$ cat config.mk
export PLATFORM = asap7
export DESIGN_NAME = imm_field_encoder_flat
export DESIGN_NICKNAME = d
export VERILOG_FILES = /design/src/rtl/imm_field_encoder_if.sv /design/src/rtl/imm_field_encoder.sv /design/src/flat_wrapper.sv
export SDC_FILE = /design/constraint.sdc
export NUM_CORES = 1
export LEC_CHECK = 0
export ABC_AREA = 1
export ABC_CLOCK_PERIOD_IN_PS = 710
export BUFFER_PORTS_ARGS = -buffer_cell BUFx2_ASAP7_75t_R
export CAP_MARGIN = 20
export CORE_MARGIN = 2
export CORE_UTILIZATION = 50
export CORNER = WC
export DETAILED_ROUTE_END_ITERATION = 16
export PLACE_DENSITY = 0.82
export SYNTH_ARGS = -nofsm -noshare
export SYNTH_HDL_FRONTEND = slang
export SYNTH_SLANG_ARGS = --single-unit
export TNS_END_PERCENT = 20
$ cat constraint.sdc
# times in ps, capacitances in fF
create_clock -name clk -period 710 [get_ports clk]
set_clock_uncertainty 20 [all_clocks]
set_input_delay 0 -clock clk [delete_from_list [all_inputs] [get_ports clk]]
set_output_delay 0 -clock clk [all_outputs]
set_load 2 [all_outputs]
$ cat src/rtl/imm_field_encoder_if.sv
// imm_field_encoder_if: request/result bundle for imm_field_encoder.
// master drives start/mode/value; slave returns busy/done/ok/field/u_bit.
interface imm_field_encoder_if;
  logic        start;
  logic [1:0]  mode;
  logic [31:0] value;
  logic        busy;
  logic        done;
  logic        ok;
  logic [23:0] field;
  logic        u_bit;

  modport master (
    output start,
    output mode,
    output value,
    input  busy,
    input  done,
    input  ok,
    input  field,
    input  u_bit
  );

  modport slave (
    input  start,
    input  mode,
    input  value,
    output busy,
    output done,
    output ok,
    output field,
    output u_bit
  );
endinterface

$ cat src/rtl/imm_field_encoder.sv
// imm_field_encoder: operand -> rotated imm8 / off12 / imm24 fields.
// clk, reset (sync, active-high), bus (slave): start/mode/value in,
// busy/done/ok/field/u_bit out; results held until next done.
module imm_field_encoder #(
  parameter int ROT_STEPS = 16
) (
  input  logic               clk,
  input  logic               reset,
  imm_field_encoder_if.slave bus
);

  typedef enum logic [1:0] {
    IDLE,
    SEARCH,
    DONE
  } state_e;

  localparam logic [1:0] MODE_DP = 2'b00;
  localparam logic [1:0] MODE_LS = 2'b01;
  localparam logic [1:0] MODE_BR = 2'b10;

  localparam logic [3:0] ROT_LAST = 4'(ROT_STEPS - 1);

  state_e      state_q, state_d;
  logic [3:0]  rot_q, rot_d;
  logic [31:0] value_q, value_d;
  logic [1:0]  mode_q, mode_d;
  logic [23:0] field_q, field_d;
  logic        ok_q, ok_d;
  logic        u_bit_q, u_bit_d;

  logic [4:0]  sh;
  logic [31:0] cand;
  logic        dp_hit;
  logic [31:0] mag;
  logic        ls_ok;
  logic        br_ok;

  // Rotate-left by 2*rot: the decoder rotates imm8 right by the
  // same amount, so a clear upper 24 bits here means a valid field.
  always_comb begin
    sh     = {rot_q, 1'b0};
    cand   = (value_q << sh)
           | (value_q >> (6'd32 - {1'b0, sh}));
    dp_hit = (cand[31:8] == 24'd0);
  end

  // 0x80000000 negates to itself; as an unsigned magnitude
  // it is far above 4095, so it is rejected naturally.
  always_comb begin
    mag   = value_q[31] ? (~value_q + 32'd1) : value_q;
    ls_ok = (mag < 32'd4096);
  end

  // Signed range [-2^25, 2^25-1] means bits 31..25 all match;
  // with word alignment the top becomes 2^25-4.
  always_comb begin
    br_ok = (value_q[1:0] == 2'b00)
         && (value_q[31:25] == {7{value_q[25]}});
  end

  always_comb begin
    state_d = state_q;
    rot_d   = rot_q;
    value_d = value_q;
    mode_d  = mode_q;
    field_d = field_q;
    ok_d    = ok_q;
    u_bit_d = u_bit_q;

    unique case (state_q)
      IDLE: begin
        if (bus.start) begin
          value_d = bus.value;
          mode_d  = bus.mode;
          rot_d   = 4'd0;
          state_d = SEARCH;
        end
      end

      SEARCH: begin
        unique case (mode_q)
          MODE_DP: begin
            u_bit_d = 1'b0;
            if (dp_hit) begin
              field_d = {12'd0, rot_q, cand[7:0]};
              ok_d    = 1'b1;
              state_d = DONE;
            end else if (rot_q == ROT_LAST) begin
              field_d = 24'd0;
              ok_d    = 1'b0;
              state_d = DONE;
            end else begin
              rot_d = rot_q + 4'd1;
            end
          end

          MODE_LS: begin
            u_bit_d = ~value_q[31];
            ok_d    = ls_ok;
            field_d = ls_ok ? {12'd0, mag[11:0]}
                            : 24'd0;
            state_d = DONE;
          end

          MODE_BR: begin
            u_bit_d = 1'b0;
            ok_d    = br_ok;
            field_d = br_ok ? value_q[25:2] : 24'd0;
            state_d = DONE;
          end

          default: begin
            u_bit_d = 1'b0;
            ok_d    = 1'b0;
            field_d = 24'd0;
            state_d = DONE;
          end
        endcase
      end

      DONE: begin
        state_d = IDLE;
      end

      default: begin
        state_d = IDLE;
      end
    endcase
  end

  always_ff @(posedge clk) begin
    if (reset) begin
      state_q <= IDLE;
      rot_q   <= 4'd0;
      value_q <= 32'd0;
      mode_q  <= 2'd0;
      field_q <= 24'd0;
      ok_q    <= 1'b0;
      u_bit_q <= 1'b0;
    end else begin
      state_q <= state_d;
      rot_q   <= rot_d;
      value_q <= value_d;
      mode_q  <= mode_d;
      field_q <= field_d;
      ok_q    <= ok_d;
      u_bit_q <= u_bit_d;
    end
  end

  assign bus.busy  = (state_q != IDLE);
  assign bus.done  = (state_q == DONE);
  assign bus.ok    = ok_q;
  assign bus.field = field_q;
  assign bus.u_bit = u_bit_q;

endmodule

$ cat src/flat_wrapper.sv
// flat-port wrapper written by rule: the top's interface ports become plain ports
module imm_field_encoder_flat 
#(
  parameter int ROT_STEPS = 16
)
  (clk, reset, bus_start, bus_mode, bus_value, bus_busy, bus_done, bus_ok, bus_field, bus_u_bit);
  imm_field_encoder_if bus_i ();
  input  logic clk;
  input  logic reset;
  input wire logic [$bits(bus_i.start)-1:0] bus_start;
  input wire logic [$bits(bus_i.mode)-1:0] bus_mode;
  input wire logic [$bits(bus_i.value)-1:0] bus_value;
  output wire logic [$bits(bus_i.busy)-1:0] bus_busy;
  output wire logic [$bits(bus_i.done)-1:0] bus_done;
  output wire logic [$bits(bus_i.ok)-1:0] bus_ok;
  output wire logic [$bits(bus_i.field)-1:0] bus_field;
  output wire logic [$bits(bus_i.u_bit)-1:0] bus_u_bit;
  assign bus_i.start = bus_start;
  assign bus_i.mode = bus_mode;
  assign bus_i.value = bus_value;
  assign bus_busy = bus_i.busy;
  assign bus_done = bus_i.done;
  assign bus_ok = bus_i.ok;
  assign bus_field = bus_i.field;
  assign bus_u_bit = bus_i.u_bit;
  imm_field_encoder #(.ROT_STEPS(ROT_STEPS)) u_core (.clk(clk), .reset(reset), .bus(bus_i));
endmodule
# Yosys cells after proc, flatten, opt, wreduce, memory -nomap -nowiden
# Cells that the tools add are included.
[word_totals] mem_bits_rw=0 memories=0 wordCells=59 register_bits=66 mem_bits_ro=0 latch_bits=0
[classes] n_div=0 n_mux=20 n_shift=2 n_mul=0 bitwise_logic=3 reduce_logical=11 order_cmp=1 eq_ne=12 addsub=3
[ops] operator="$mux W24" count=3
[ops] operator="$pmux W24 S3" count=1
[ops] operator="$add A32 B1 Y32 const B" count=1
[ops] operator="$lt A32 B13 Y1 const B" count=1
[ops] operator="$mux W32" count=1
[ops] operator="$not A32 Y32" count=1
[ops] operator="$or A32 B32 Y32" count=1
[ops] operator="$shl A32 B5 Y32" count=1
[ops] operator="$shr A32 B6 Y32" count=1
[ops] operator="$logic_not A24 Y1" count=1
[ops] operator="$mux W4" count=4
[ops] operator="$mux W12" count=1
[ops] operator="$mux W2" count=4
[ops] operator="$ne A2 B2 Y1 const B" count=4
[ops] operator="$pmux W4 S2" count=1
[ops] operator="$eq A6 B6 Y1" count=1
[ops] operator="$logic_not A2 Y1" count=3
[ops] operator="$reduce_and A2 Y1" count=3
[ops] operator="$sub A6 B5 Y6 const A" count=1
[ops] operator="$reduce_and A5 Y1" count=1
[ops] operator="$add A4 B1 Y4 const B" count=1
[ops] operator="$eq A2 B1 Y1 const B" count=2
[ops] operator="$eq A2 B2 Y1 const B" count=2
[ops] operator="$eq A4 B4 Y1 const B" count=1
[ops] operator="other kinds (8)" count=11

# Depth between registers and ports, before layout
# Gate-level depths: netlist of run 1.
[logic_depth] depth_word=7 depth_mapped=19 mapped_depth_nobuf=16

# Worst setup path after synthesis of run 1
# No wires, ideal clock.
[synth_timing] kind="register to register" from="register u_core.rot_q[1]" to="register u_core.field_q[18] (netlist: u_core.bus.field[18])" synth_period_minus_slack_ps=646.8 stages_incl_launch_ff=18 arrival_ps=596.8 path_buffers=3 setup_time_ps=30.0 slack_ps=63.2 path_cell_list="DFFHQNx1 -> BUFx3 -> INVx2 -> AND3x1 -> INVx1 -> AOI21x1 -> NOR2x1 -> NAND2x1 -> NOR2x1 -> AOI21x1 -> NOR2x1 -> NAND2x1 -> OAI21x1 -> OAI21x1 -> BUFx6f -> BUFx6f -> OAI21x1 -> NOR2x1"
[synth_via] elab_chain_cells=6 word_cells_on_any_way=10 classes_between="1 x add/sub; 2 x eq/ne; 2 x shift; 2 x mux; 1 x bitwise; 2 x reduce/logical"
[synth_rtl] item="start: declaration" line="imm_field_encoder.sv:25" rtl="logic [3:0] rot_q, rot_d;"
[synth_rtl] item="start signal: assignment" line="imm_field_encoder.sv:143" rtl="rot_q <= rot_d;"
[synth_rtl] item="$sub A6 B5 Y6" line="imm_field_encoder.sv:44" rtl="| (value_q >> (6'd32 - {1'b0, sh}));"
[synth_rtl] item="$shr A32 B6 Y32" line="imm_field_encoder.sv:44"
[synth_rtl] item="$or A32 B32 Y32" line="imm_field_encoder.sv:44"
[synth_rtl] item="$logic_not A24 Y1" line="imm_field_encoder.sv:45" rtl="dp_hit = (cand[31:8] == 24'd0);"
[synth_rtl] item="$mux W24 / $ne A3 B1 Y1 (equally long branches)"
[synth_rtl] item="$pmux W24 S3 / $reduce_and A2 Y1 (equally long branches)"
[synth_rtl] item="end signal: assignment" line="imm_field_encoder.sv:146" rtl="field_q <= field_d;"
[synth_rtl] item="end: declaration" line="imm_field_encoder.sv:28" rtl="logic [23:0] field_q, field_d;"
# Parallel ways exist; a longest one is shown, timed or not.
# A chain may end at the register's enable or synchronous reset.

# Final worst setup path of run 1
[layout_timing] from="register u_core.rot_q[0]" to="register u_core.field_q[11] (netlist: u_core.bus.field[11])"
# The elaborated chain is that of the path after synthesis.

==> results of run 1 <==
==> per-layer routing <==
metal / GRT usage / wire, um / up-vias
M1: - / - / 3802
M2: 0.2266 / 1051 / 5261
M3: 0.2002 / 1511 / 829
M4: 0.02939 / 431 / 79
M5: 0.02238 / 85 / 0
M6: 0 / 0 / 0
M7: 0 / 0 / -
==> cell type report <==
class                           instances  share of cell area
Inverter                              119             0.03960
Multi-Input combinational cell        779              0.6007
Sequential cell                        66              0.1416
Clock buffer                           12             0.01466
Timing Repair Buffer                  299              0.1759
Clock inverter                          4            0.004495
Tap cell                              108             0.02312
==> timing repair <==
action / CTS / global route
cloned: 0 / 1
setup buffers: 3 / 19
endpoints found under the setup margin: 23 / 30
hold endpoints to repair: 39 / 0
resized for setup: 1 / 26
hold buffers: 139 / 0
pin swaps: 0 / 21
==> report_power, final <==
part	switching, mW	total, mW	leakage (nW)	internal [mW]
Clock	0.0406	0.0880	45.7	0.0474
Combinational	0.189	0.329	1440	0.138
Sequential	0.0106	0.111	182	0.100
==> registers in the layout, indices dropped and copies added (netlist names) <==
signal / flops
u_core.mode_q: 2
u_core.bus.u_bit: 1
u_core.state_q: 2
u_core.bus.field: 24
u_core.rot_q: 4
u_core.value_q: 32
u_core.bus.ok: 1
==> kinds of logic after synthesis <==
group | Yosys count | share of synthesized area
AO/OA/AOI/OAI | 296 | 0.2930
XOR/XNOR | 27 | 0.03859
buffers and inverters | 190 | 0.1046
flip-flops | 66 | 0.1715
AND/OR/NAND/NOR | 456 | 0.3924
==> layout by cell type (no fill, tap or decap), drive strengths merged <==
cell     instances
OA211            4
XNOR2            1
NOR2           187
OR2              3
NAND3           23
NAND2          143
AOI221           4
AO21            31
CKINVDC          1
XOR2            26
NOR3            29
BUF            311
AO22             1
AND5             1
AOI22            3
OA21            84
AND4             5
OAI21          115
AND2            36
OR3              9
AOI21           53
OAI22            1
AND3            20
INV            122
DFFHQN          66
==> worst max-delay path, stage by stage (launching register included) <==
cell and delay (ps):
DFFHQNx3 103, BUFx6f 38, INVx3 19, BUFx12f 34, NOR2x1 36, NOR2x1 38
NAND2x1 29, OAI21x1 19, NAND3x1 46, NOR2x1 39, NAND2x1 26, OAI21x1 23
NAND2x1 39, OAI21x1 27, OAI21x1 27, BUFx6f 35, BUFx6f 34, NOR3x1 24
NOR2x1 18
==> through the flow <==
| stage | util | TNS (ps) | worst slack [ps] | instances |
|---|---|---|---|---|
| 2_1_floorplan | - | 0 | 63.16 | 1035 |
| 3_3_place_gp | 0.5527 | 0 | 8.462 | 1209 |
| 3_5_place_dp | 0.5527 | -52.33 | -7.926 | 1209 |
| 4_1_cts | 0.6127 | 0 | 1.137 | 1367 |
| 5_1_grt | 0.6269 | -183.2 | -13.49 | 1387 |
| 6_report | 0.6269 | 0 | 3.560 | 1387 |
==> final timing paths <==
path / start / end / slack (ps) / cells after the start
hold / removal: reset / u_core.bus.field[10] / 3 / 6
setup / recovery: u_core.rot_q[0] / u_core.bus.field[11] / 4 / 18
hold reg to reg: u_core.bus.field[14] / u_core.bus.field[14] / 81 / 3
setup reg to reg: u_core.rot_q[0] / u_core.bus.field[11] / 4 / 18
==> results.md, run 1 <==
* Leading area contributor after synthesis: DFFHQNx1
* DRC at 0
* Static Leak at 1670 nW
* Remaining Overflow, GRT at 0
* First-pass GRT wire length at 4640 um
* Area contributors post-synth: DFFHQNx1 (17%), NOR2x1 (15%), OAI21x1 (12%), NAND2x1 (11%), OA21x2 (7.6%)
* Syn Nets at 1,072
* Share of cells above drive strength 1 at 0.3839
* Area grow syn2layout at 21.39%
* Via Count at 9,971
* Total power at 0.5277 mW
* Clock root buffer: BUFx4
* Max Freq at 1.416 GHz
* Fill count at 932
* Fin. Hold Viols at 0
* Routed wire per std cell at 2.220 um
* Detailed Route Iter0 Violations at 162
* Area occupied by multi-input gates at 81.82 um^2
* Top-area cell type share of the netlist area at 0.1715
* Yosys reg bits at 66
* WP data required at 768 ps
* Most frequent cell after synthesis: NOR2x1
* WL final at 3079 um
* Worst setup SP type: flip-flop
* Hpwl dp at 2198 um
* Rows at 54
* Pre-antenna DRT Iters at 4
* I/O pin count at 65
* Synth warnings at 1
* Avg Cell Area, Syn at 0.1084 um^2
* Crit Path Category: reg2reg
* Peak VDD IR at 0.001733 V
* Post-layout min period at 706.4 ps
* Initial core utilization at 0.5164
* Synth Cell Area at 112.2 um^2
* Die area at 360.3 um^2
* Period utilisation layout at 0.9950
* Relative slew slack at 0.2525
* Clk Latency, worst-skew pair at 101 ps
* Final setup violation count at 0
* Hold WS at 2.945 ps
* Tightest Pin Transition at 239.2 ps
* FF/Latch Area at 19.29 um^2
* Pwr per Cell Area at 3874 mW/mm^2
* Die W at 18.98 um
* Nets@finish at 1,311
* Die Ht at 18.98 um
* Unrepaired setup endpoints after global routing: true
* Synth cell types at 33
* Largest net degree at the start of global routing at 50
* Post-synthesis sequential area ratio at 0.1715
* Core area at 217.3 um^2
* CP arrival at 764 ps
* Crit path max fanout at 15
* Class of the worst hold path: in2reg
* Max_cap viols at 0
* Area of placed instances at 120.1 um^2
* Gpl congestion at 0.6354
* CTS tree: done
* Top post-synthesis cells by count: NOR2x1 (187), NAND2x1 (141), INVx1 (115), OAI21x1 (115), OA21x2 (84)
* Gate count of the mapped netlist at 1,035
* Post-route cell area at 136.2 um^2
* Status: complete, no violations
* FFs w/ async S/R, synth at 0
* CTS H-Tree Depth at 3
* Cts bufs inserted at 9
* GRT Total Usage at 0.09891
* # diodes at 0
* Port bufs at 64
* DR vias/cell at 7.189
* Max clock buf depth at 2
* Vias in the first global route at 8,782
* Sink Count at 66
* Nature of the critical path endpoint: flip-flop
* Clk slew on worst S/H paths at 44 ps
* Antenna Violating Nets Remaining at 0
* Top FF cell, synth: DFFHQNx1
* Final Max Slew Viols at 0
Note: power is estimated with default switching activity, not from simulation.
==> run 2: changes to the inputs <==
Settings changed: ABC_CLOCK_PERIOD_IN_PS 710 to 874.
Clock period 710 ps to 874 ps, I/O delays scaled along.
==> run 2 against run 1 <==
Effect of this change: routed wire length down 9.8%; worst hold slack better by 1.6 ps; design area down 6.7%; via count down 5.3%; register-to-register slack better by 80 ps.
==> results.md, run 2 (same netlist as run 1, synthesis figures left out) <==
* Status: complete, no violations
* WP data required at 952 ps
* Final Max Slew Viols at 0
* Worst Min Path Start: bus_start
* Fin. Hold Viols at 0
* Reg-to-Reg End: u_core.bus.field[10]
* GRT Total Usage at 0.09156
* Hpwl dp at 2072 um
* Final setup violation count at 0
* Most frequent cells in the layout: BUFx2 (215), NOR2x1 (187), NAND2x1 (141)
* Max clock buf depth at 2
* Tightest Pin Transition at 281.6 ps
* Cts bufs inserted at 9
* CTS tree: done
* Total power at 0.3832 mW
* WL final at 2777 um
* Clk slew on worst S/H paths at 40 ps
* Port bufs at 64
* Post-CTS Setup Inserts at 0
* Unrepaired setup endpoints after global routing: false
* CTS H-Tree Depth at 3
* Rows at 54
* Sink Count at 66
* Crit path max fanout at 26
* Reg2Reg Setup Slack at 83 ps
* NetSw at 0.1828 mW
* M4 Wirelength at 354 um
* Antenna Violating Nets Remaining at 0
* Comb power frac at 0.619
* Worst Hold Path EP: u_core.rot_q[0]
* Clock root buffer: BUFx4
* Die area at 360.3 um^2
* Static Leak at 1470 nW
* Cell-internal power at 0.1989 mW
* Peak VDD IR at 0.001268 V
* Sequential power share at 0.244
* Via Count at 9,443
* Nets@finish at 1,233
* Share of cells above drive strength 1 at 0.3356
* Vias in the first global route at 8,439
* DRC at 0
* Relative slew slack at 0.1199
* CP arrival at 868 ps
* Post-layout min period at 790.8 ps
* Clk Latency, worst-skew pair at 98 ps
* Max FFs per register at 32
* DRT M2 WL at 1041 um
* Period utilisation layout at 0.9048
* Max Freq at 1.264 GHz
* R2R depth at 15
* Setup Total Neg Slack at 0 ps
* Worst setup SP type: flip-flop
* Routed wire per std cell at 2.121 um
* DR vias/cell at 7.214
* Sw Ratio at 0.4770
* First-pass GRT wire length at 4345 um
* Core area at 217.3 um^2
* Class of the worst hold path: in2reg
* Largest net degree at the start of global routing at 53
* Remaining Overflow, GRT at 0
* Post-cts sizing count at 0
* Clock power frac at 0.138
* Crit Path Category: reg2reg
* Nature of the critical path endpoint: flip-flop
* Max_cap viols at 0
* I/O pin count at 65
* Hold path cells at 7
* FF-to-FF Start: u_core.rot_q[1]
* Die W at 18.98 um
* Most common cell after layout, fill and taps aside: BUFx2
* Pre-antenna DRT Iters at 4
* Die Ht at 18.98 um
* M3 WL at 1320 um
* Initial core utilization at 0.5164
* Area grow syn2layout at 13.30%
* Detailed Route Iter0 Violations at 154
* Top reg by flops: u_core.value_q
* Pwr per Cell Area at 3014 mW/mm^2
* # diodes at 0
* Gpl congestion at 0.6305
-- run 2: through the flow --
step	hold WS, ps	area (um^2)	util	instances	worst slack (ps)
after floorplan	-2.863	112.2	-	1035	227.2
after global placement	21.42	115.3	0.5305	1153	122.2
after detailed placement	22.11	115.3	0.5305	1153	107.1
after CTS	0.4248	127.2	0.5851	1309	91.24
after global routing	4.477	127.2	0.5851	1309	52.14
final	4.573	127.2	0.5851	1309	83.16
-- run 2: timing repair --
action	CTS	global route
endpoints found under the hold margin	39	0
hold buffers	140	0
endpoints found under the setup margin	0	0
-- run 2: power by group through the flow --
| stage | sequential, mW | clock, mW | combinational (mW) |
|---|---|---|---|
| after CTS | 0.0930 | 0.0522 | 0.234 |
| after global routing | 0.0938 | 0.0550 | 0.247 |
| after detailed placement | 0.0958 | 0 | 0.224 |
| final | 0.0934 | 0.0527 | 0.237 |
| after floorplan | 0.0884 | 0 | 0.212 |
| after global placement | 0.0957 | 0 | 0.222 |
-- run 2: worst max path at each step --
stage	to	slack, ps	start	cells past startpoint
final	u_core.bus.field[10]	83	u_core.rot_q[1]	15
after global routing	u_core.bus.field[10]	52	u_core.rot_q[1]	15
after CTS	u_core.bus.field[10]	91	u_core.rot_q[1]	15
after detailed placement	u_core.bus.field[11]	107	u_core.rot_q[1]	14
after global placement	u_core.bus.field[11]	122	u_core.rot_q[1]	14
after floorplan	u_core.bus.field[18]	227	u_core.rot_q[1]	17
-- run 2: routing by layer --
layer / up-vias / GRT usage / share of wire
M5: 2 / 0.01687 / 0.019
M7: - / 0 / 0
M3: 666 / 0.1795 / 0.48
M2: 5065 / 0.2161 / 0.37
M6: 0 / 0 / 0.0025
M1: 3646 / - / -
M4: 64 / 0.03154 / 0.13
-- run 2: cell type report --
| cell class | instances | area, um^2 |
|---|---|---|
| clock buffers | 11 | 1.239 |
| clock inverters | 5 | 0.4374 |
| fillers | 1022 | 90.15 |
| inverters | 119 | 5.365 |
| multi-input cells | 779 | 81.24 |
| flip-flops and latches | 66 | 19.29 |
| well taps | 108 | 3.149 |
| repair buffers | 221 | 16.43 |
-- run 2: worst max-delay path, cell delays in order, from the launching register on --
cell and delay (ps):
DFFHQNx2 141, XOR2x2 145, BUFx2 83, OAI21x1 29, NOR2x1 26, NAND3x1 17, OAI21x1 22, NOR2x1 28
NOR2x1 34, INVx1 28, OAI21x1 31, OAI21x1 19, BUFx5 68, NAND2x1 36, AOI21x1 20, BUFx2 30
==> run 3: changes to the inputs <==
Settings changed: BUFFER_PORTS_ARGS -buffer_cell BUFx2_ASAP7_75t_R to -buffer_cell BUFx3_ASAP7_75t_R, CORE_MARGIN 2 to default, REMOVE_ABC_BUFFERS from default to 1.
==> run 3 against run 2 <==
Effect of this change: worst hold slack lost 1.4 ps; global-route usage increased by 1.9 points; fmax is 3.5% lower; register-to-register slack got worse by 29 ps; via count down 2.1%; clock-buffer cell count did not move; flip-flop and latch count is the same; design area up 1.3%; combinational power about the same.
==> results.md, run 3 (same netlist as run 1, synthesis figures left out) <==
* DP Worst Slack at 95.90 ps
* Tightest Pin Transition at 231.2 ps
* Routed wire per std cell at 1.958 um
* Gpl congestion at 0.6248
* Clock root buffer: BUFx4
* Clk slew on worst S/H paths at 35 ps
* Max FFs per register at 32
* Delay of the slowest critical-path stage at 136 ps
* GRT Total Usage at 0.1107
* CTS H-Tree Depth at 3
* Share of cells above drive strength 1 at 0.3389
* FF-to-FF Start: u_core.rot_q[0]
* Pre-antenna DRT Iters at 4
* WP data required at 949 ps
* Rows at 55
* Clk Latency, worst-skew pair at 99 ps
* I/O pin count at 65
* Max Freq at 1.220 GHz
* Max_cap viols at 0
* Port bufs at 64
* Critical path's slowest cell: DFFHQNx3
* Top reg by flops: u_core.value_q
* Die W at 16.98 um
* Post-CTS Setup Inserts at 0
* Worst setup SP type: flip-flop
* Pwr per Cell Area at 3032 mW/mm^2
* Most frequent cells in the layout: NOR2x1 (187), BUFx2 (158), NAND2x1 (141)
* Nature of the critical path endpoint: flip-flop
* Final setup violation count at 0
* M4 Wirelength at 275 um
* Cts bufs inserted at 9
* Total power at 0.3905 mW
* Unrepaired setup endpoints after global routing: false
* Vias in the first global route at 8,557
* Crit path launch: u_core.rot_q[0]
* Crit path max fanout at 27
* Hpwl dp at 1931 um
* CTS tree: done
* Reg-to-Reg End: u_core.bus.field[8]
* CP arrival at 894 ps
* Most common cell after layout, fill and taps aside: NOR2x1
* Die area at 288.4 um^2
* Via Count at 9,243
* R2R depth at 17
* Crit-path most repeated cell: OAI21x1
* Remaining Overflow, GRT at 0
* # diodes at 0
* Max clock buf depth at 2
* Post-layout util at 0.5819
* Hold path cells at 6
* M3 WL at 1299 um
* Peak VDD IR at 0.001401 V
* Largest net degree at the start of global routing at 39
* First-pass GRT wire length at 4102 um
* Reg2Reg Setup Slack at 54 ps
* Sink Count at 66
* Relative slew slack at 0.2774
* Final Max Slew Viols at 0
* DR vias/cell at 7.018
* Worst Min Path Start: reset
* Antenna Violating Nets Remaining at 0
* Area grow syn2layout at 14.76%
* Crit Path Category: reg2reg
* Status: complete, no violations
* Core area at 221.3 um^2
* Post-layout min period at 819.8 ps
* Period utilisation layout at 0.9380
* Nets@finish at 1,239
* Final WS setup at 54.17 ps
* Die Ht at 16.98 um
* Initial core utilization at 0.5070
* WL final at 2579 um
* Crit-path cells: BUFx2 > NAND2x1 > INVx1 > OAI21x1 > OAI21x1 > NOR2x1 > NAND3x1 > OAI21x1 > NOR2x1 > NOR2x1 > INVx1 > OAI21x1 > OAI21x1 > BUFx5 > NAND2x1 > AOI21x1 > BUFx2
* Worst Hold Path EP: u_core.bus.field[7]
* DRT M2 WL at 940 um
* DRC at 0
* Class of the worst hold path: in2reg
* Fin. Hold Viols at 0
* Detailed Route Iter0 Violations at 152
* Static Leak at 1524 nW
## run 3: cell types whose count changed in the layout (fill, tap and decap cells not counted)
cell,previous run,this run
BUFx3,1,65
BUFx2,215,158
BUFx24,0,1
BUFx4f,1,0
BUFx6f,3,2
INVx3,5,6
INVx6,1,0
## run 3: routing by layer
| layer | part of all wire | GRT usage |
|---|---|---|
| M5 | 0.024 | 0.02479 |
| M4 | 0.11 | 0.02489 |
| M3 | 0.50 | 0.2340 |
| M6 | 0 | 0 |
| M2 | 0.36 | 0.2503 |
| M7 | 0 | 0 |
## run 3: worst max-delay path by stage
stage	slack, ps	endpoint
after floorplan	-521	u_core.bus.field[0]
after detailed placement	96	u_core.bus.field[3]
after CTS	65	u_core.bus.field[8]
after global placement	107	u_core.bus.field[1]
final	54	u_core.bus.field[8]
after global routing	22	u_core.bus.field[8]
## run 3: what timing repair did
| item | in CTS | in global routing |
|---|---|---|
| hold endpoints to repair | 56 | 1 |
| hold buffers | 140 | 1 |
| gates resized for setup | 0 | 0 |
## run 3: layout make-up
cell class                      instances  area (um^2)
Tap cell                              110        3.208
Inverter                              119        5.365
Multi-Input combinational cell        779        81.24
Sequential cell                        66        19.29
Clock buffer                           11        1.560
Timing Repair Buffer                  227        17.73
Clock inverter                          5       0.3937
Fill cell                            1155        92.54
## run 3: stage by stage
step | hold slack [ps] | std cells | instance area [um^2] | setup TNS (ps)
after floorplan | -28.68 | 964 | 105.8 | -14703
after detailed placement | 12.72 | 1160 | 116.6 | 0
after global routing | 1.857 | 1317 | 128.8 | 0
after CTS | 2.673 | 1316 | 128.7 | 0
after global placement | 11.28 | 1160 | 116.6 | 0
final | 3.216 | 1317 | 128.8 | 0
## run 3: worst max-delay path: cells and delay by family (launching register included)
kind,cells,cell delay (ps)
AO/OA/AOI/OAI,6,156
flip-flops,1,136
AND/OR/NAND/NOR,6,211
buffers and inverters,5,274
## run 3: report_power, final
| group | internal [mW] | switching [mW] | leakage [nW] | total [mW] |
|---|---|---|---|---|
| registers | 0.0815 | 0.0113 | 182 | 0.0929 |
| logic | 0.0974 | 0.141 | 1310 | 0.239 |
| clock network | 0.0292 | 0.0289 | 35.0 | 0.0582 |
| total | 0.208 | 0.181 | 1520 | 0.391 |
